$ cat src/rtl/mul_div_pkg.sv
// Shared encodings for the multiply/divide unit: divider operation select and multiplier operation select.
package mul_div_pkg;

   typedef enum logic [1:0] {
      DIV_UNSIGNED = 2'd0,
      DIV_SIGNED   = 2'd1,
      DIV_RSVD_2   = 2'd2,
      DIV_RSVD_3   = 2'd3
   } div_type_e;

   typedef enum logic [1:0] {
      MUL_LO    = 2'd0,
      MUL_HI_SS = 2'd1,
      MUL_HI_UU = 2'd2,
      MUL_HI_SU = 2'd3
   } mul_type_e;

endpackage

$ cat src/rtl/shift_sub_divider.sv
// Iterative restoring shift-subtract divider, one quotient bit per cycle, signed or unsigned.
// Optional DIVIDER_EARLY_OUT_EN: finishes immediately when |a| < |b|.
module shift_sub_divider
   import mul_div_pkg::*;
#(
   parameter int unsigned OPERAND_WIDTH = 32
) (
   input  logic                     clk,
   input  logic                     rst,
   input  logic                     flush,
   input  logic                     start,
   input  div_type_e                div_type,
   input  logic [OPERAND_WIDTH-1:0] a,
   input  logic [OPERAND_WIDTH-1:0] b,
   output logic [OPERAND_WIDTH-1:0] quotient,
   output logic [OPERAND_WIDTH-1:0] remainder,
   output logic                     done
);

   localparam int unsigned W     = OPERAND_WIDTH;
   localparam int unsigned CNT_W = $clog2(W + 1);
   localparam logic [W-1:0] MOST_NEG = {1'b1, {(W-1){1'b0}}};

   typedef enum logic [1:0] {IDLE, CALC, FIXUP, DONE} state_e;

   state_e         state_q, state_d;
   logic [CNT_W-1:0] cnt_q, cnt_d;
   logic [W:0]     rem_q, rem_d;
   logic [W-1:0]   quo_q, quo_d;
   logic [W-1:0]   div_q, div_d;
   logic           neg_quo_q, neg_quo_d;
   logic           neg_rem_q, neg_rem_d;
   logic [W-1:0]   quotient_d, remainder_d;
   logic           done_d;

   logic           is_signed, a_neg, b_neg, b_zero, ovf;
   logic [W-1:0]   abs_a, abs_b;
   logic [W+1:0]   shifted, diff;
   logic           step_ge;

   // Operand classification, only meaningful in IDLE
   assign is_signed = (div_type == DIV_SIGNED);
   assign a_neg     = is_signed & a[W-1];
   assign b_neg     = is_signed & b[W-1];
   assign abs_a     = a_neg ? (~a + W'(1)) : a;
   assign abs_b     = b_neg ? (~b + W'(1)) : b;
   assign b_zero    = (b == '0);
   assign ovf       = is_signed && (a == MOST_NEG) && (&b);

   // Restoring step: shift next dividend bit into the partial remainder and trial-subtract
   assign shifted = {rem_q, quo_q[W-1]};
   assign diff    = shifted - (W+2)'(div_q);
   assign step_ge = (shifted >= (W+2)'(div_q));

   always_comb begin
      state_d     = state_q;
      cnt_d       = cnt_q;
      rem_d       = rem_q;
      quo_d       = quo_q;
      div_d       = div_q;
      neg_quo_d   = neg_quo_q;
      neg_rem_d   = neg_rem_q;
      done_d      = 1'b0;
      quotient_d  = '0;
      remainder_d = '0;

      unique case (state_q)
         IDLE: begin
            if (start) begin
               if (b_zero) begin
                  state_d     = DONE;
                  done_d      = 1'b1;
                  quotient_d  = '1;
                  remainder_d = a;
               end else if (ovf) begin
                  state_d     = DONE;
                  done_d      = 1'b1;
                  quotient_d  = a;
`ifdef DIVIDER_EARLY_OUT_EN
               end else if (abs_a < abs_b) begin
                  state_d     = DONE;
                  done_d      = 1'b1;
                  remainder_d = a;
`endif
               end else begin
                  state_d   = CALC;
                  cnt_d     = '0;
                  rem_d     = '0;
                  quo_d     = abs_a;
                  div_d     = abs_b;
                  neg_quo_d = a_neg ^ b_neg;
                  neg_rem_d = a_neg;
               end
            end
         end
         CALC: begin
            rem_d = step_ge ? (W+1)'(diff) : (W+1)'(shifted);
            quo_d = {quo_q[W-2:0], step_ge};
            cnt_d = cnt_q + CNT_W'(1);
            if (cnt_q == CNT_W'(W - 1)) begin
               state_d = FIXUP;
            end
         end
         FIXUP: begin
            state_d     = DONE;
            done_d      = 1'b1;
            quotient_d  = neg_quo_q ? (~quo_q + W'(1)) : quo_q;
            remainder_d = neg_rem_q ? (~rem_q[W-1:0] + W'(1)) : rem_q[W-1:0];
         end
         DONE: begin
            if (start) begin
               done_d      = 1'b1;
               quotient_d  = quotient;
               remainder_d = remainder;
            end else begin
               state_d = IDLE;
            end
         end
         default: state_d = IDLE;
      endcase
   end

   // Flush behaves exactly like reset and overrides every update
   always_ff @(posedge clk) begin
      if (rst || flush) begin
         state_q   <= IDLE;
         cnt_q     <= '0;
         rem_q     <= '0;
         quo_q     <= '0;
         div_q     <= '0;
         neg_quo_q <= 1'b0;
         neg_rem_q <= 1'b0;
         done      <= 1'b0;
         quotient  <= '0;
         remainder <= '0;
      end else begin
         state_q   <= state_d;
         cnt_q     <= cnt_d;
         rem_q     <= rem_d;
         quo_q     <= quo_d;
         div_q     <= div_d;
         neg_quo_q <= neg_quo_d;
         neg_rem_q <= neg_rem_d;
         done      <= done_d;
         quotient  <= quotient_d;
         remainder <= remainder_d;
      end
   end

endmodule
$ cat config.mk
export PLATFORM = asap7
export DESIGN_NAME = shift_sub_divider
export DESIGN_NICKNAME = d
export VERILOG_FILES = /design/src/rtl/mul_div_pkg.sv /design/src/rtl/shift_sub_divider.sv
export SDC_FILE = /design/constraint.sdc
export NUM_CORES = 1
export LEC_CHECK = 0
export BUFFER_PORTS_ARGS = -buffer_cell BUFx2_ASAP7_75t_R
export CORE_MARGIN = 1
export CORE_UTILIZATION = 30
export CORNER = BC
export DETAILED_ROUTE_END_ITERATION = 6
export GPL_TIMING_DRIVEN = 0
export HOLD_SLACK_MARGIN = 3.0
export PLACE_DENSITY_LB_ADDON = 0.25
export REMOVE_ABC_BUFFERS = 1
export SYNTH_ARGS = -nofsm -noshare
export SYNTH_HDL_FRONTEND = slang
export SYNTH_SLANG_ARGS = --single-unit
$ cat constraint.sdc
# times in ps, capacitances in fF
create_clock -name clk -period 573 [get_ports clk]
set_clock_uncertainty 5 [all_clocks]
set_input_delay 57.3 -clock clk [delete_from_list [all_inputs] [get_ports clk]]
set_output_delay 57.3 -clock clk [all_outputs]
set_load 2 [all_outputs]
==> results.tsv, run 1 <==
metric	value	unit
DIE AREA	753	um2
final cycle utilization of the critical path	73.1	%
count of cell types in the netlist	44	
n_diodes	0	
Most used DFF post-synth	DFFHQNx1	
Critical Path RT	615	ps
sequential fraction of the synthesis area	25.8	%
Setup Fix Bufs, Post-CTS	0	
first-pass GRT wire length	7280	um
Lkg Pwr	0.156	uW
Slew Limit Fails	0	
Ports	135	
FF-to-FF Start	rem_q[0]	
run status	completed	
M3 wire len	2210	um
Vias/cell	7.86	
Row Count	93	
# DRC	0	
PnR worst setup slack	154	ps
maximum buffer depth of the clock tree	2	
Synth-to-Final Area Change	9.22	%
Syn Inst Count	1557	
Initial Utilization	30.5	%
root buffer cell	BUFx8	
# setup viols final	0	
vias in the first global route	12801	
Hold-fix buffers, CTS	0	
GRT Resource Usage Total	7.64	%
critical path arrival	461	ps
Nets	1673	
M2 WL	2090	um
maximum clock rate	2.39	GHz
largest net degree at the start of global routing	63	
kind of end point of the critical path	flop	
Syn Std Cell Area	194	um2
Slew headroom	11.2	%
Syn Area/Cell	0.125	um2
Synthesis Warnings	1	
wire per inst	2.63	um
post-place setup slack	92.5	ps
Max VDD drop	3.57	mV
routed wire length	4850	um
share of layout cells above drive strength 1	44.3	%
Clock transition at path regs	11	ps
P per Cell Area	6660	nW/um2
Final min period	419	ps
grt total ovfl	0	
GPL Wtd Cong	0.570	
H-tree Lvls	4	
Skew-Pair Late Insertion Delay	66	ps
# fillers	2986	
Max-Cap Viols	0	
DRT Pass-1 Iters	4	
Hold Slack	20.7	ps
Via Count	14526	
Async SR Flop Fraction	0	%
setup TNS	0	ps
Yosys reg bits	172	
Sink Count	172	
M4 Wirelength	410	um
crit-path max FO	19	
Core Area	637	um2
First DRT Iteration DRCs	367	
Final ANT Viol Nets	0	
Startpoint Class	input port	
I/O Buffers	134	
Least-Margin Pin Slew	284	ps
Crit. Startpoint	a[3]	
Fin. Hold Viols	0	
Inserted Clock Buffers	17	
CTS tree	built	
Post-CTS Resized	0	
RSZ-0062 raised after global routing	false	
Die W	27.4	um
dpl hpwl	3760	um
Die H	27.4	um
Worst Setup Path Type	in2reg	
worst min path class	in2reg	
hold wc startpoint	a[1]	
sequential cells by signal, summed over array words and instances (netlist names):
| signal | flops |
|---|---|
| div_q | 32 |
| done | 1 |
| remainder | 32 |
| neg_quo_q | 1 |
| cnt_q | 6 |
| quo_q | 32 |
| state_q | 2 |
| rem_q | 33 |
| neg_rem_q | 1 |
| quotient | 32 |
cell families after synthesis:
group / Yosys count / synth area share (%)
flops: 172 / 25.8
xor+xnor: 193 / 16.0
buf+inv: 247 / 7.38
simple gates: 419 / 19.8
compound gates: 512 / 30.0
fa+ha+maj: 14 / 0.984
worst max-delay path, cell delays in order:
cell and delay, ps:
BUFx2 15, OR5x1 46, OR5x1 48, OR3x1 43
NOR2x1 22, AND3x1 27, NOR2x2 30, AOI21x1 54
BUFx10 34, AND2x2 29, AO32x1 23, OR2x2 15
through the flow:
| step | power [uW] | cell area [um2] | cells | util, % |
|---|---|---|---|---|
| after floorplan | 765 | 186 | 1443 | - |
| after global placement | 820 | 202 | 1810 | 31.7 |
| after detailed placement | 823 | 204 | 1816 | 32.0 |
| after CTS | 1420 | 212 | 1848 | 33.3 |
| after global routing | 1450 | 212 | 1848 | 33.3 |
| final | 1410 | 212 | 1848 | 33.3 |
cells in the final DEF, fill, tap and decap left out, types with 14 or more instances in the layout:
cell,synthesis,final
AO21x1,143,143
OA211x2,139,139
BUFx2,107,135
INVx1,133,133
OR4x1,15,15
AOI21x1,20,20
DFFHQNx1,172,172
OR2x2,24,24
AND3x1,54,54
XOR2x2,55,55
OR3x1,54,54
XNOR2x2,137,137
OA21x2,68,68
AND5x1,14,14
AND4x1,19,19
OAI21x1,20,20
AO221x1,37,37
AND2x2,86,86
NOR2x1,27,26
BUFx16f,0,19
AOI211x1,26,26
AO32x1,37,37
NAND2x1,105,104
area by class of cell:
class	instances	area (um2)	area share, %
clock buffers	26	7.54	3.56
clock inverters	6	0.671	0.316
inverters	133	5.82	2.74
multi-input cells	1138	130	61.2
flip-flops and latches	172	50.2	23.7
well taps	233	6.79	3.20
repair buffers	140	11.3	5.32
where the power goes:
| group | switching (uW) | total, uW | internal (uW) | leakage (uW) |
|---|---|---|---|---|
| Clock | 216 | 603 | 387 | 0.00811 |
| Combinational | 148 | 324 | 176 | 0.119 |
| Sequential | 18.9 | 485 | 467 | 0.0283 |
Yosys cell counts, types with 6 or more instances:
master    number  area, um2
AND2x2        86       7.52
AND3x1        54       4.72
AND4x1        19       1.94
AND5x1        14       1.63
AO21x1       143       12.5
AO221x1       37       5.39
AO32x1        37       4.32
AOI211x1      26       4.55
AOI21x1       20       2.33
BUFx2        107       7.80
DFFHQNx1     172       50.2
INVx1        133       5.82
MAJx2         13       1.71
NAND2x1      105       9.19
NAND3x1        6      0.962
NOR2x1        27       2.36
OA211x2      139       16.2
OA21x2        68       6.94
OAI21x1       20       2.33
OR2x2         24       2.10
OR3x1         54       4.72
OR4x1         15       1.53
OR5x1          9       1.05
XNOR2x2      137       22.0
XOR2x2        55       8.82
routing by layer:
metal	track usage (%)	up-vias	part of all wire, %
M1	-	5645	-
M2	18.4	8125	43
M3	14.1	656	45
M4	2.92	96	8.4
M5	2.09	2	2.9
M6	0	2	0
M7	0	-	0
worst paths after layout:
path | to | slack [ps] | depth (start not counted)
worst min-delay path | remainder[1] | 21 | 3
worst max register to register | remainder[31] | 190 | 10
worst max-delay path | rem_q[17] | 154 | 12
worst min register to register | quo_q[26] | 38 | 1
(Power assumes the default switching activity.)
==> run 2: changes to the inputs <==
clock period = 418 ps   (was 573 ps; I/O delays follow)
==> results.tsv, run 2 (synthesis gave the netlist of run 1 again) <==
metric	value	unit
run status	completed	
combinational cell fraction of total power	23.0	%
slowest CP cell	AO21x2	
critical path arrival	430	ps
root buffer cell	BUFx8	
GPL Wtd Cong	0.570	
First DRT Iteration DRCs	373	
Critical Path RT	457	ps
DRT Pass-1 Iters	5	
Initial Utilization	30.5	%
Post-CTS Resized	0	
# fillers	2989	
dpl hpwl	3760	um
largest net degree at the start of global routing	63	
DIE AREA	753	um2
Final min period	391	ps
Ports	135	
Sink Count	172	
H-tree Lvls	4	
n_diodes	0	
total power	1940	uW
Die H	27.4	um
Slew headroom	11.7	%
area occupied by multi-input gates	130	um2
power share of the clock group	42.7	%
crit-path max cell delay	61	ps
hold path depth	3	
sw frac	27.1	%
Least-Margin Pin Slew	282	ps
maximum clock rate	2.56	GHz
routed wire length	4850	um
share of layout cells above drive strength 1	44.5	%
maximum buffer depth of the clock tree	2	
FF-to-FF Start	rem_q[0]	
Worst R2R Path Depth	10	
kind of end point of the critical path	flop	
grt total ovfl	0	
Nets	1679	
post-layout util	33.3	%
max reg flops	33	
Slew Limit Fails	0	
Worst Setup Path Type	in2reg	
Row Count	93	
Vias/cell	7.87	
CTS tree	built	
wire per inst	2.62	um
Skew-Pair Late Insertion Delay	65	ps
Fin. Hold Viols	0	
Inserted Clock Buffers	17	
Clock transition at path regs	11	ps
largest register by flop count	rem_q	
Crit. Startpoint	b[0]	
commonest non-fill, non-tap cells in the layout	DFFHQNx1 (172), AO21x1 (143), OA211x2 (139)	
# setup viols final	0	
RSZ-0062 raised after global routing	false	
Core Area	637	um2
crit-path cells	BUFx2, BUFx2, OR4x1, OR5x1, OR4x1, OR4x2, NOR2x2, NOR2x2, AO21x2, OA211x2, AOI211x1	
Via Count	14588	
final cycle utilization of the critical path	93.6	%
sequential share of power	34.3	%
Final ANT Viol Nets	0	
worst min path class	in2reg	
first-pass GRT wire length	7280	um
GRT Resource Usage Total	7.64	%
register area	50.2	um2
hold wc startpoint	a[0]	
I/O Buffers	134	
crit-path max FO	40	
Die W	27.4	um
Startpoint Class	input port	
Psw	525	uW
Max-Cap Viols	0	
vias in the first global route	12817	
# DRC	0	
Internal	1410	uW
P per Cell Area	9120	nW/um2
commonest non-fill, non-tap cell in the layout	DFFHQNx1	
Synth-to-Final Area Change	9.47	%
Max VDD drop	4.90	mV
Lkg Pwr	0.156	uW
run 2: cell types whose count changed in the layout (fill, tap and decap cells not counted):
cell and change:
BUFx2 +3, BUFx3 +3
run 2: what timing repair did:
| item | in CTS | in global routing |
|---|---|---|
| setup buffers | 0 | 3 |
| setup endpoints to repair | 0 | 1 |
| hold buffers | 3 | 0 |
| endpoints found under the hold margin | 3 | 0 |
run 2: final timing paths:
| kind | end | slack [ps] |
|---|---|---|
| worst max-delay path | quo_q[4] | 27 |
| worst min-delay path | remainder[0] | 8 |
| worst max register to register | remainder[31] | 37 |
| worst min register to register | quo_q[26] | 38 |
run 2: cell type report:
cell class	count	area share (%)
repair buffers	146	5.54
multi-input cells	1138	61.1
clock buffers	26	3.55
flip-flops and latches	172	23.6
inverters	133	2.74
well taps	233	3.20
clock inverters	6	0.316
run 2: worst max-delay path: cells and delay by family:
family | cells | cell delay (ps)
AND/OR/NAND/NOR | 6 | 212
AO/OA/AOI/OAI | 3 | 122
buffers and inverters | 2 | 29
run 2: power by group through the flow:
stage               clock network, uW  registers, uW  logic, uW
floorplan                           0            679        370
global placement                    0            684        440
detailed placement                  0            684        444
CTS                               836            665        445
global route                      857            666        465
finish                            827            665        445
run 2: per-layer routing:
layer  wire [um]  global-route usage, %  up-vias  share of wire (%)
M7             0                      0        -                  0
M6             0                      0        2                  0
M5           145                   2.09        2                3.0
M4           435                   2.90       98                9.0
M3          2200                   14.1      735                 45
M2          2070                   18.4     8093                 43
M1             -                      -     5658                  -
run 2: per-stage QoR:
stage	TNS [ps]	std cells	cell area (um2)	hold slack (ps)	setup WS, ps
floorplan	-155	1443	186	36.6	-26.7
global placement	-6176	1810	202	38.1	-130
detailed placement	-1501	1816	204	37.7	-47.0
CTS	0	1851	212	4.06	11.1
global route	0	1854	213	3.88	14.9
finish	0	1854	213	8.03	26.9
